### src/rtl/mfp_clock_divider_prog.sv
// -----------------------------------------------------------------------------
// mfp_clock_divider_prog
//
// Runtime-programmable clock divider. Counts a programmable half-period in clki
// cycles and toggles a registered divided clock (clko) each time the count
// completes, giving a 50%-duty output with period 2*half. A one-cycle strobe
// (clko_stb) marks every clko rising edge so downstream logic can stay in the
// clki domain. New divisors are queued and only take effect at a toggle, so an
// in-flight half-period is never shortened (no runt pulses).
//
// Optional feature macro: MFP_CLOCK_DIVIDER_STEP_EN
//   Defined     : while paused, a step request runs the divider for exactly one
//                 full clko period (two toggles), then freezes again.
//   Not defined : step is accepted but ignored; the divider runs whenever
//                 pause is low.
//
// Parameters
//   CNT_W        width of the half-period counter and divisor
//   DEFAULT_HALF half-period loaded at reset (must fit in CNT_W bits)
//
// Ports
//   clki       in   system clock, all logic on posedge
//   resetn     in   asynchronous active-low reset
//   div_in     in   new half-period value (0 behaves as 1)
//   div_load   in   one-cycle request to load div_in
//   div_busy   out  a load is pending; further div_load is ignored
//   pause      in   freeze divider (counter and clko hold)
//   step       in   single-period step request (step build only)
//   clko       out  divided clock, registered
//   clko_stb   out  one-cycle pulse in the cycle clko becomes 1
//   cur_half   out  half-period value currently in effect
//   step_state out  step controller state (0 idle, 1 first half, 2 second half)
// -----------------------------------------------------------------------------
module mfp_clock_divider_prog #(
  parameter int CNT_W        = 27,
  parameter int DEFAULT_HALF = 25000000
) (
  input  logic             clki,
  input  logic             resetn,
  input  logic [CNT_W-1:0] div_in,
  input  logic             div_load,
  output logic             div_busy,
  input  logic             pause,
  input  logic             step,
  output logic             clko,
  output logic             clko_stb,
  output logic [CNT_W-1:0] cur_half,
  output logic [1:0]       step_state
);

  // Step controller states. IDLE means no step is in progress.
  typedef enum logic [1:0] {
    ST_IDLE    = 2'd0,
    ST_STEP_H1 = 2'd1,   // stepping, waiting for the first toggle
    ST_STEP_H2 = 2'd2    // stepping, waiting for the second toggle
  } step_state_t;

  localparam logic [CNT_W-1:0] DEFAULT_HALF_W = CNT_W'(DEFAULT_HALF);
  localparam logic [CNT_W-1:0] ONE_W          = CNT_W'(1);

  // ---------------------------------------------------------------------------
  // Registers
  // ---------------------------------------------------------------------------
  logic [CNT_W-1:0] cnt_q;
  logic [CNT_W-1:0] cur_half_q;
  logic [CNT_W-1:0] pending_q;
  logic             busy_q;
  logic             clko_q;
  logic             clko_stb_q;

  step_state_t      st_q;
  step_state_t      st_d;

  // ---------------------------------------------------------------------------
  // Datapath decode
  // ---------------------------------------------------------------------------
  logic [CNT_W-1:0] eff_half;
  logic             step_act;
  logic             running;
  logic             toggle;
  logic             load_accept;

  // A programmed value of 0 behaves exactly like 1 (clko = clki/2).
  assign eff_half = (cur_half_q == '0) ? ONE_W : cur_half_q;

  assign step_act = (st_q != ST_IDLE);
  assign running  = !pause || step_act;

  // Toggle event: the current half-period has been fully counted. cur_half
  // only changes on a toggle (when cnt returns to 0), so cnt can never be
  // above eff_half-1 and an equality compare is sufficient.
  assign toggle = running && (cnt_q == (eff_half - ONE_W));

  // Load handshake: div_load is a single-cycle request, accepted only while
  // div_busy is low. div_busy rises the cycle after acceptance and stays high
  // until the pending value is applied at a later toggle; requests arriving
  // while div_busy is high are dropped silently. Because acceptance requires
  // div_busy low and application requires it high, a load accepted in the
  // same cycle as a toggle is applied at the following toggle, not this one.
  assign load_accept = div_load && !busy_q;

  // ---------------------------------------------------------------------------
  // Counter, divided clock, strobe and divisor update
  // ---------------------------------------------------------------------------
  always_ff @(posedge clki or negedge resetn) begin
    if (!resetn) begin
      cnt_q      <= '0;
      cur_half_q <= DEFAULT_HALF_W;
      pending_q  <= '0;
      busy_q     <= 1'b0;
      clko_q     <= 1'b0;
      clko_stb_q <= 1'b0;
    end else begin
      clko_stb_q <= 1'b0;

      if (running) begin
        if (toggle) begin
          cnt_q      <= '0;
          clko_q     <= ~clko_q;
          // Strobe only for the 0->1 transition of clko.
          clko_stb_q <= ~clko_q;
          // A pending divisor governs the half-period starting now.
          if (busy_q) begin
            cur_half_q <= pending_q;
            busy_q     <= 1'b0;
          end
        end else begin
          cnt_q <= cnt_q + ONE_W;
        end
      end

      if (load_accept) begin
        pending_q <= div_in;
        busy_q    <= 1'b1;
      end
    end
  end

  // ---------------------------------------------------------------------------
  // Step controller
  // ---------------------------------------------------------------------------
`ifdef MFP_CLOCK_DIVIDER_STEP_EN

  always_ff @(posedge clki or negedge resetn) begin
    if (!resetn) begin
      st_q <= ST_IDLE;
    end else begin
      st_q <= st_d;
    end
  end

  // A step runs through exactly two toggles (one full clko period). Dropping
  // pause mid-step does not restart or extend it: the step simply completes
  // at its second toggle while the divider keeps running freely.
  always_comb begin
    st_d = st_q;
    case (st_q)
      ST_IDLE: begin
        if (pause && step) begin
          st_d = ST_STEP_H1;
        end
      end
      ST_STEP_H1: begin
        if (toggle) begin
          st_d = ST_STEP_H2;
        end
      end
      ST_STEP_H2: begin
        if (toggle) begin
          st_d = ST_IDLE;
        end
      end
      default: begin
        st_d = ST_IDLE;
      end
    endcase
  end

`else

  // No step support: the controller is permanently idle and step is unused.
  logic step_unused;
  assign step_unused = step;

  always_comb begin
    st_d = ST_IDLE;
  end

  assign st_q = st_d;

`endif

  // ---------------------------------------------------------------------------
  // Outputs
  // ---------------------------------------------------------------------------
  assign div_busy   = busy_q;
  assign clko       = clko_q;
  assign clko_stb   = clko_stb_q;
  assign cur_half   = cur_half_q;
  assign step_state = st_q;

endmodule

### config.mk
export PLATFORM = asap7
export DESIGN_NAME = mfp_clock_divider_prog
export DESIGN_NICKNAME = d
export VERILOG_FILES = /design/src/rtl/mfp_clock_divider_prog.sv
export SDC_FILE = /design/constraint.sdc
export NUM_CORES = 1
export LEC_CHECK = 0
export BUFFER_PORTS_ARGS = -buffer_cell BUFx2_ASAP7_75t_R
export CAP_MARGIN = 20
export CORE_ASPECT_RATIO = 0.8
export CORE_UTILIZATION = 50
export CORNER = BC
export DETAILED_ROUTE_END_ITERATION = 7
export PLACE_DENSITY = 0.71
export SYNTH_ARGS = -nofsm -noshare
export SYNTH_HDL_FRONTEND = slang
export SYNTH_SLANG_ARGS = --single-unit
### constraint.sdc
# times in ps, capacitances in fF
create_clock -name clki -period 405 [get_ports clki]
set_clock_uncertainty 10 [all_clocks]
set_input_delay 40.5 -clock clki [delete_from_list [all_inputs] [get_ports clki]]
set_output_delay 40.5 -clock clki [all_outputs]
set_load 1 [all_outputs]
==> key figures, run 1 <==
Synthesis
  – Synth area leaders: DFFASRHQNx1 45%, XNOR2x2 6.3%, AOI21x1 5.2%
  – Top-area cell type share of the netlist area: 0.4458
  – Synth area leader: DFFASRHQNx1
  – Syn Std Cell Area: about 71 µm²
  – Synthesized instance count: ~480
  – Post-synthesis area per instance: between 0.1 and 0.15 µm²
  – Post-synth cell types: 37
  – #FFs+latches synth: between 80 and 90
  – Share of synthesized area occupied by flip-flops and latches: 0.4458
  – Synth warn: 1

Drt
  – 1st-pass router iterations: 4
  – Vias per cell: about 7
  – DRC violations left: 0
  – DR vias: 5141
  – DRT Wirelength: 1407 µm
  – Initial DRC count: 168
  – Average wire per standard cell: approximately 1.9 µm
  – ANT nets after route: 0

Pwr
  – Total power: around 700 µW
  – Lkg Pwr: 0.05010 µW
  – Power Density: 8139 mW/mm²
  – Seq pwr share: 0.491
  – Maximum VDD drop: 3.029 mV
  – Sw frac: 0.3214
  – Power Internal: 476.2 µW
  – Gate power share: 0.241
  – Clock share of power: 0.267
  – Switching Power: 225.5 µW

Die
  – # rows: 39
  – Initial core utilization: 0.5106
  – Die width: 15.36 µm
  – Area of the core: between 100 and 150 µm²
  – Die height: between 10 and 15 µm
  – Die Footprint: about 190 µm²
  – IO Pins: 64

Clocking
  – CTS buffer count: 9
  – CTS HTree Levels: 3
  – Max clock buf depth: 2
  – Worst-Skew Late Latency: between 40 and 50 ps
  – CTS tree: built
  – CTS clock-pin slew for the worst setup and hold paths: approximately 22 ps
  – Clk sinks: 84
  – Root Buffer: BUFx4
  – Post-CTS sizing: 0

Timing
  – Unrepaired setup endpoints after global routing: false
  – Fmax: between 2000 and 3000 MHz
  – Fin crit period: ~390 ps
  – Final setup TNS: 0 ps
  – Max transition margin: 0.3390
  – Final period utilization: 0.9521
  – Final Hold Viols: 0
  – Final setup fails: 0
  – Max-slew violations: 0
  – Worst Max-Slew Pin Slew: around 210 ps

Job
  – Max cap viols: 0

Layout
  – Fillers: 757
  – Reg area: about 32 µm²
  – Final nets: between 600 and 700
  – Multi-input logic area: between 30 and 40 µm²
  – Design area: ~86 µm²
  – P&R area growth vs syn: 20.72%
  – Layout cell share with drive strength beyond 1: 0.3617
  – # diodes: 0

GRT
  – Global route overflow: 0
  – First-pass GRT wire length: about 2300 µm
  – Vias in the first global route: around 4.8k
  – Largest net degree at the start of global routing: between 50 and 60
  – Tot GR Track Use: 0.09271

Setup path
  – Worst Path Arrival: a little over 400 ps
  – Setup crit end kind: flop
  – Required @ worst endpoint: 430 ps
  – CP max FO: 5
  – Startpoint Class: flop
  – CP Class: flop to flop

Placed design
  – Dpl cell area: about 83 µm²
  – Gpl congestion: ~0.62
  – HPWL after DPL: around 1100 µm
  – Port Buffers: 60

Status
  – Outcome: finished, final reports clean

Min path
  – Min-delay worst type: input port to flop
## per-layer routing
metal	track usage	vias up	wire (µm)
M7	0	-	0
M6	0	0	0
M5	0.02968	0	48
M4	0.02769	50	123
M3	0.1806	297	693
M2	0.2189	2861	541
M1	-	1933	-
## power groups by stage
stage / logic (µW) / clock network [µW] / registers [µW]
2_1_floorplan: 129 / 0 / 351
3_3_place_gp: 160 / 0 / 352
3_5_place_dp: 162 / 0 / 353
4_1_cts: 169 / 190 / 345
5_1_grt: 177 / 198 / 348
6_report: 169 / 188 / 345
## cells by family (layout without fill, tap and decap cells)
| logic type | count (synthesis) | in the layout | share of synthesized area |
|---|---|---|---|
| buf+inv | 63 | 171 | 0.04838 |
| compound gates | 120 | 120 | 0.1829 |
| simple gates | 163 | 163 | 0.2207 |
| other cells | 2 | 86 | 0.001225 |
| flops | 84 | 84 | 0.4458 |
| xor+xnor | 45 | 45 | 0.1010 |
## Yosys cell counts
master and instances:
AND2x2 19, AND2x4 1, AND3x1 33, AND4x1 9
AND5x1 11, AO21x1 35, AO221x1 2, AO22x1 1
AO31x2 2, AO32x1 2, AOI211x1 2, AOI21x1 32
AOI221x1 1, BUFx2 18, BUFx3 4, DFFASRHQNx1 84
INVx1 41, NAND2x1 19, NAND3x1 4, NOR2x1 32
NOR2x2 1, NOR3x1 2, OA211x2 2, OA21x2 31
OA22x2 1, OAI21x1 9, OR2x2 2, OR2x4 2
OR3x1 11, OR3x4 2, OR4x1 6, OR4x2 4
OR5x1 5, TIEHIx1 1, TIELOx1 1, XNOR2x2 28
XOR2x2 17
## final cells by class
cell class	count	area share
Tap cell	78	0.02638
Timing Repair Buffer	114	0.1035
Clock buffer	11	0.01353
Clock inverter	5	0.004904
Tie cell	86	0.04363
Inverter	41	0.02080
Multi-Input combinational cell	328	0.4180
Sequential cell	84	0.3693
## placed cells by master, fill, tap and decap left out, types with 2 or more instances in the layout
master and instances:
AOI21x1 32, OR5x1 5, AO32x1 2, OR2x4 2, NOR3x1 2, TIEHIx1 84
OR3x1 11, NAND2x1 19, DFFASRHQNx1 84, TIELOx1 2, BUFx6f 4, AND3x1 33
AND2x2 19, INVx1 41, INVx3 2, OR2x2 2, BUFx3 22, OR4x2 4
BUFx4 9, OA211x2 2, XNOR2x2 28, XOR2x2 17, NAND3x1 4, AND5x1 11
OA21x2 31, AOI211x1 2, OAI21x1 9, INVx4 2, NOR2x1 32, OR3x4 2
AO221x1 2, AND4x1 9, BUFx2 89, AO31x2 2, OR4x1 6, AO21x1 35
## sequential cells by signal, indices dropped and copies added (netlist names)
| name | count |
|---|---|
| cnt_q | 27 |
| clko | 1 |
| div_busy | 1 |
| pending_q | 27 |
| clko_stb | 1 |
| cur_half | 27 |
## through the flow
stage                     cells  worst slack (ps)  hold slack (ps)  utilization
after detailed placement    703             17.14            29.96       0.5905
final                       747             19.39            2.548       0.6164
after CTS                   747             19.75            1.841       0.6164
after global routing        747             8.164           0.1708       0.6164
after global placement      703             19.98            30.19       0.5905
after floorplan             561             19.05            4.708            -
## final timing paths
kind / endpoint / startpoint / depth (start not counted) / slack (ps)
setup / recovery: cnt_q[26]$_DFFE_PN0N_ / cnt_q[1]$_DFFE_PN0N_ / 9 / 19
hold / removal: pending_q[7]$_DFFE_PN0P_ / div_in[7] / 3 / 3
setup reg to reg: cnt_q[26]$_DFFE_PN0N_ / cnt_q[1]$_DFFE_PN0N_ / 9 / 19
hold reg to reg: cur_half[16]$_DFFE_PN1P_ / pending_q[16]$_DFFE_PN0P_ / 1 / 27
max in group asynchronous: cnt_q[7]$_DFFE_PN0N_ / resetn / 2 / 270
min in group asynchronous: pending_q[15]$_DFFE_PN0P_ / resetn / 1 / 15
## worst max-delay path: stages (launching register included)
cell and delay [ps]:
DFFASRHQNx1 55, OR5x1 38, OR5x1 43, OR4x2 41
OR5x1 38, OR4x2 40, OR4x2 39, OR3x1 26
XOR2x2 27, AND2x4 13
## timing repair
action                                 in CTS  in global routing
hold buffers                               28                  0
endpoints found under the hold margin      28                  0
setup buffers                               0                  0
Power figures use the tool's default switching activity.
==> inputs of run 2 (changes only) <==
--- a/config.mk
+++ b/config.mk
@@ -7,11 +7,14 @@
 export LEC_CHECK = 0
 export BUFFER_PORTS_ARGS = -buffer_cell BUFx2_ASAP7_75t_R
 export CAP_MARGIN = 20
+export CELL_PAD_IN_SITES_DETAIL_PLACEMENT = 1
+export CELL_PAD_IN_SITES_GLOBAL_PLACEMENT = 1
 export CORE_ASPECT_RATIO = 0.8
-export CORE_UTILIZATION = 50
+export CORE_UTILIZATION = 48
 export CORNER = BC
+export CTS_BUF_LIST = BUFx4_ASAP7_75t_R BUFx8_ASAP7_75t_R BUFx16f_ASAP7_75t_R
 export DETAILED_ROUTE_END_ITERATION = 7
-export PLACE_DENSITY = 0.71
+export PLACE_DENSITY = 0.81
 export SYNTH_ARGS = -nofsm -noshare
 export SYNTH_HDL_FRONTEND = slang
 export SYNTH_SLANG_ARGS = --single-unit
==> key figures, run 2 (synthesized netlist as in run 1, its figures left out) <==
Clocking
  – Root Buffer: BUFx4
  – CTS buffer count: 9 (unchanged)
  – CTS clock-pin slew for the worst setup and hold paths: 21 ps (about the same)
  – Worst-Skew Late Latency: 49 ps (about the same)
  – CTS tree: built
  – CTS HTree Levels: 3 (unchanged)
  – Clk sinks: 84 (unchanged)
  – Max clock buf depth: 2 (unchanged)
  – Post-CTS sizing: 0 (unchanged)

Timing
  – Fmax: 2534 MHz (-2.3%)
  – Worst Max-Slew Pin Slew: 208.8 ps (-2.718 ps)
  – Fin crit period: 394.6 ps (+8.959 ps)
  – Max-slew violations: 0 (unchanged)
  – Final setup TNS: 0 ps (unchanged)
  – Final setup fails: 0 (unchanged)
  – Final period utilization: 0.9743 (+0.02212)
  – Unrepaired setup endpoints after global routing: false
  – Final hold slack: -0.1585 ps (-2.706 ps)
  – Final Hold Viols: 1 (+1)
  – Max transition margin: 0.3475 (+0.008493)

Drt
  – DRC violations left: 0 (unchanged)
  – Average wire per standard cell: 2.129 µm (+13%)
  – Vias per cell: 6.970 (+1.3%)
  – ANT nets after route: 0 (unchanged)
  – DR vias: 5297 (+3.0%)
  – 1st-pass router iterations: 4 (unchanged)
  – DRT Wirelength: 1618 µm (+15%)
  – Initial DRC count: 111 (-34%)

Setup path
  – CP Class: flop to flop
  – R2R Path End: cnt_q[15]$_DFFE_PN0N_
  – Setup crit end kind: flop
  – Required @ worst endpoint: 441 ps (+11 ps)
  – Startpoint Class: flop
  – Reg2reg path depth: 11 (+2)
  – CP max FO: 16 (+11)
  – Worst Path Arrival: 431 ps (+20 ps)
  – Worst R2R Start: cur_half[9]$_DFFE_PN0P_
  – Register-to-Register Setup Slack: 10 ps (-9 ps)

Die
  – Area of the core: 147.0 µm² (+5.1%)
  – Die Footprint: 201.9 µm² (+3.6%)
  – Initial core utilization: 0.4860 (-0.02462)
  – IO Pins: 64 (unchanged)
  – # rows: 40 (+2.6%)
  – Die width: 15.64 µm (+1.8%)
  – Die height: 12.91 µm (+1.7%)

Status
  – Failing checks: hold timing
  – Outcome: complete, but fails checks

GRT
  – First-pass GRT wire length: 2570 µm (+9.9%)
  – Grt M3 use: 0.2130 (+0.03246)
  – M4 usage: 0.02569 (-0.002006)
  – Gr busiest metal: M2
  – M2 usage: 0.2202 (+0.001347)
  – Global route overflow: 0 (unchanged)
  – Vias in the first global route: 5108 (+5.7%)
  – Largest net degree at the start of global routing: 55 (-3.5%)
  – Tot GR Track Use: 0.09970 (+0.006988)

Layout
  – P&R area growth vs syn: 22.35%
  – # diodes: 0 (unchanged)
  – Final nets: 707 (+1.6%)
  – Most frequent cells in the layout: 88 x BUFx2, 84 x DFFASRHQNx1, 84 x TIEHIx1
  – Most common cell after layout, fill and taps aside: BUFx2
  – Multi-input logic area: 36.04 µm² (unchanged)
  – Design area: 87.39 µm² (+1.4%)
  – Layout cell share with drive strength beyond 1: 0.3721 (+0.01032)
  – Fillers: 1049 (+39%)
  – Reg area: 31.84 µm² (unchanged)

Min path
  – Min-delay worst type: input port to asynchronous set/reset pin

Job
  – Max cap viols: 0 (unchanged)

Placed design
  – Gpl congestion: 0.5902 (-5.5%)
  – Port Buffers: 60 (unchanged)
  – Dpl cell area: 83.50 µm² (+1.1%)
  – HPWL after DPL: 1186 µm (+12%)

Pwr
  – Lkg Pwr: 0.05112 µW (+2.0%)
  – Power Density: 8133 mW/mm² (about the same)
  – Maximum VDD drop: 3.125 mV (+3.2%)
[run 2: cell types whose count changed in the layout (fill, tap and decap cells not counted)]
cell,change
BUFx3,+13
BUFx6f,-2
INVx4,-2
INVx5,+2
BUFx2,-1
CKINVDCx5p33,+1
INVx2,+1
INVx3,-1
[run 2: worst max-delay path: stages, from the launching register on]
cell	delay, ps
DFFASRHQNx1	47
AND4x1	40
NAND2x1	12
OR4x1	48
BUFx6f	26
AND3x1	19
XNOR2x2	19
AO221x1	25
OR5x1	46
OR2x2	37
BUFx3	29
AND2x2	20
[run 2: power breakdown]
group | switching, µW | internal [µW] | leakage, µW
Clock | 120 | 74.9 | 0.00126
Sequential | 41.8 | 302 | 0.0101
Combinational | 72.4 | 98.9 | 0.0397
[run 2: layout make-up]
cell class              count  share of cell area
clock buffers              10             0.01251
clock inverters             6            0.008675
inverters                  41             0.02052
multi-input cells         328              0.4124
flip-flops and latches     84              0.3644
well taps                  80             0.02669
tie cells                  86             0.04304
repair buffers            125              0.1118
[run 2: worst max path at each step]
stage,from,slack [ps],to,depth (start not counted)
finish,cur_half[9]$_DFFE_PN0P_,10,cnt_q[15]$_DFFE_PN0N_,11
global route,cur_half[9]$_DFFE_PN0P_,5,cnt_q[15]$_DFFE_PN0N_,11
CTS,cur_half[9]$_DFFE_PN0P_,16,cnt_q[14]$_DFFE_PN0N_,11
detailed placement,pause,23,cnt_q[26]$_DFFE_PN0N_,10
global placement,pause,26,cnt_q[26]$_DFFE_PN0N_,10
floorplan,cnt_q[0]$_DFFE_PN0N_,19,cnt_q[26]$_DFFE_PN0N_,9
[run 2: stage by stage]
step           utilization  cells  total power (µW)  hold slack, ps  setup slack, ps
3_3_place_gp        0.5682    716             512.6           30.13            26.46
4_1_cts             0.5946    760             713.2           1.063            16.29
2_1_floorplan            -    561             479.3           4.708            19.05
3_5_place_dp        0.5682    716             516.2           30.50            23.30
6_report            0.5946    760             710.8         -0.1585            10.43
5_1_grt             0.5946    760             732.8         0.07382            4.675
[run 2: timing repair]
item | in CTS | in global routing
endpoints found under the hold margin | 28 | 0
hold buffers | 28 | 0
setup buffers | 0 | 0
[run 2: routing by layer]
metal,routed length (µm),share of wire
M2,626,0.39
M3,830,0.51
M4,118,0.073
M5,44,0.027
M6,0,0
M7,0,0
==> inputs of run 3 (changes only) <==
==> constraint.sdc (replaced) <==
# times in ps, capacitances in fF
create_clock -name clki -period 400 [get_ports clki]
set_clock_uncertainty 10 [all_clocks]
set_input_delay 40 -clock clki [delete_from_list [all_inputs] [get_ports clki]]
set_output_delay 40 -clock clki [all_outputs]
set_load 1 [all_outputs]
==> key figures, run 3 (synthesized netlist as in run 1, its figures left out) <==
Status
  – Outcome: complete, but fails checks
  – Failing checks: hold timing

Setup path
  – Origin of the worst setup path: cur_half[9]$_DFFE_PN0P_
  – Crit-path slowest cell: OR4x1
  – CP max FO: 15 (-1)
  – Worst Path Arrival: 428 ps (-3 ps)
  – Setup crit end kind: flop
  – Crit-path max cell delay: 47 ps (about the same)
  – Startpoint Class: flop
  – CP delay by family, top: simple AND/OR/NAND/NOR gates
  – Buf/Inv on CP: 2 (unchanged)
  – Required @ worst endpoint: 435 ps (-6 ps)
  – Worst R2R Start: cur_half[9]$_DFFE_PN0P_
  – CP Class: flop to flop
  – Cell Chain, Critical Path: AND4x1 > NAND2x1 > OR4x1 > BUFx6f > AND3x1 > XNOR2x2 > AO221x1 > OR5x1 > OR2x2 > BUFx3 > AND2x2

Layout
  – P&R area growth vs syn: 23.41%
  – Final nets: 719 (+1.7%)
  – Layout cell share with drive strength beyond 1: 0.3844 (+0.01233)
  – # diodes: 0 (unchanged)
  – Fin util: 0.5998 (+0.005159)
  – Most common cell after layout, fill and taps aside: BUFx2
  – Design area: 88.15 µm² (+0.87%)
  – Most frequent cells in the layout: 99 x BUFx2, 84 x DFFASRHQNx1, 84 x TIEHIx1

Die
  – Initial core utilization: 0.4860 (unchanged)
  – Die width: 15.64 µm (unchanged)
  – IO Pins: 64 (unchanged)
  – Area of the core: 147.0 µm² (unchanged)
  – Die Footprint: 201.9 µm² (unchanged)
  – # rows: 40 (unchanged)
  – Die height: 12.91 µm (unchanged)

GRT
  – Global route overflow: 0 (unchanged)
  – First-pass GRT wire length: 2606 µm (+1.4%)
  – Tot GR Track Use: 0.1016 (+0.001870)
  – Largest net degree at the start of global routing: 55 (unchanged)
  – Vias in the first global route: 5233 (+2.4%)

Clocking
  – CTS tree: built
  – Clk sinks: 84 (unchanged)
  – Max clock buf depth: 2 (unchanged)
  – Worst-Skew Late Latency: 50 ps (about the same)
  – CTS HTree Levels: 3 (unchanged)
  – Root Buffer: BUFx4
  – Post-CTS setup buffers: 0 (unchanged)
  – CTS clock-pin slew for the worst setup and hold paths: 23 ps (+2 ps)
  – CTS buffer count: 9 (unchanged)

Pwr
  – Power Density: 8143 mW/mm² (+0.12%)
  – Maximum VDD drop: 3.621 mV (+16%)
  – Total power: 717.8 µW (+0.99%)
  – Lkg Pwr: 0.05174 µW (+1.2%)

Timing
  – Final period utilization: 0.9823 (+0.008049)
  – Fmax: 2545 MHz (+0.42%)
  – Final hold slack: -1.265 ps (-1.106 ps)
  – Final setup TNS: 0 ps (unchanged)
  – Max transition margin: 0.3547 (+0.007203)
  – Max-slew violations: 0 (unchanged)
  – Final setup fails: 0 (unchanged)
  – Final Hold Viols: 2 (+1)
  – Worst Max-Slew Pin Slew: 206.5 ps (-2.305 ps)
  – Fin crit period: 392.9 ps (-1.652 ps)

Drt
  – WL M3: 859 µm (+3.5%)
  – 1st-pass router iterations: 3 (-1)
  – WL M4: 131 µm (+11%)
  – Vias per cell: 6.946 (-0.35%)
  – Initial DRC count: 128 (+15%)
  – DRT Wirelength: 1629 µm (+0.68%)
  – Average wire per standard cell: 2.110 µm (-0.89%)
  – DRC violations left: 0 (unchanged)
  – ANT nets after route: 0 (unchanged)
  – DR vias: 5362 (+1.2%)
  – M2 wire length: 594 µm (-5.1%)

Placed design
  – HPWL after DPL: 1195 µm (+0.73%)
  – Port Buffers: 60 (unchanged)
  – Gpl congestion: 0.5800 (-1.7%)
  – Dpl cell area: 83.59 µm² (+0.10%)

Min path
  – Min-delay worst type: input port to asynchronous set/reset pin

Job
  – Max cap viols: 0 (unchanged)
-- run 3: layout make-up --
| type | instances | area, µm² |
|---|---|---|
| clock buffers | 10 | 1.021 |
| clock inverters | 6 | 0.5686 |
| fillers | 1083 | 58.82 |
| inverters | 41 | 1.793 |
| multi-input cells | 328 | 36.17 |
| flip-flops and latches | 84 | 31.84 |
| well taps | 80 | 2.333 |
| tie cells | 86 | 3.762 |
| repair buffers | 137 | 10.66 |
-- run 3: worst paths after layout --
kind,end,slack (ps),cells past startpoint
max reg2reg,cnt_q[14]$_DFFE_PN0N_,7,11
min,clko_stb$_DFF_PN0_,-1,1
min reg2reg,cur_half[9]$_DFFE_PN0P_,30,1
max in group asynchronous,cnt_q[8]$_DFFE_PN0N_,269,2
max,cnt_q[14]$_DFFE_PN0N_,7,11
min in group clki,pending_q[10]$_DFFE_PN0P_,3,3
-- run 3: what timing repair did --
action,in CTS,in global routing
gates resized for setup,0,1
hold buffers,29,10
endpoints found under the setup margin,0,1
hold endpoints to repair,29,10
-- run 3: metal layers --
layer / part of all wire / GRT usage / vias up
M7: 0 / 0 / -
M6: 0 / 0 / 0
M4: 0.080 / 0.02919 / 44
M2: 0.36 / 0.2185 / 3044
M3: 0.53 / 0.2201 / 295
M1: - / - / 1979
M5: 0.027 / 0.02733 / 0
-- run 3: through the flow --
step	cells	hold slack [ps]	setup slack, ps
2_1_floorplan	561	4.208	14.05
3_3_place_gp	717	30.37	21.71
3_5_place_dp	717	30.71	19.27
4_1_cts	762	0.7801	13.64
5_1_grt	772	0.03570	-0.1928
6_report	772	-1.265	7.080
-- run 3: report_power, final --
group          internal (µW)  switching [µW]  total [µW]
registers                306            42.6         349
logic                    102            73.6         176
clock network           70.9             123         194
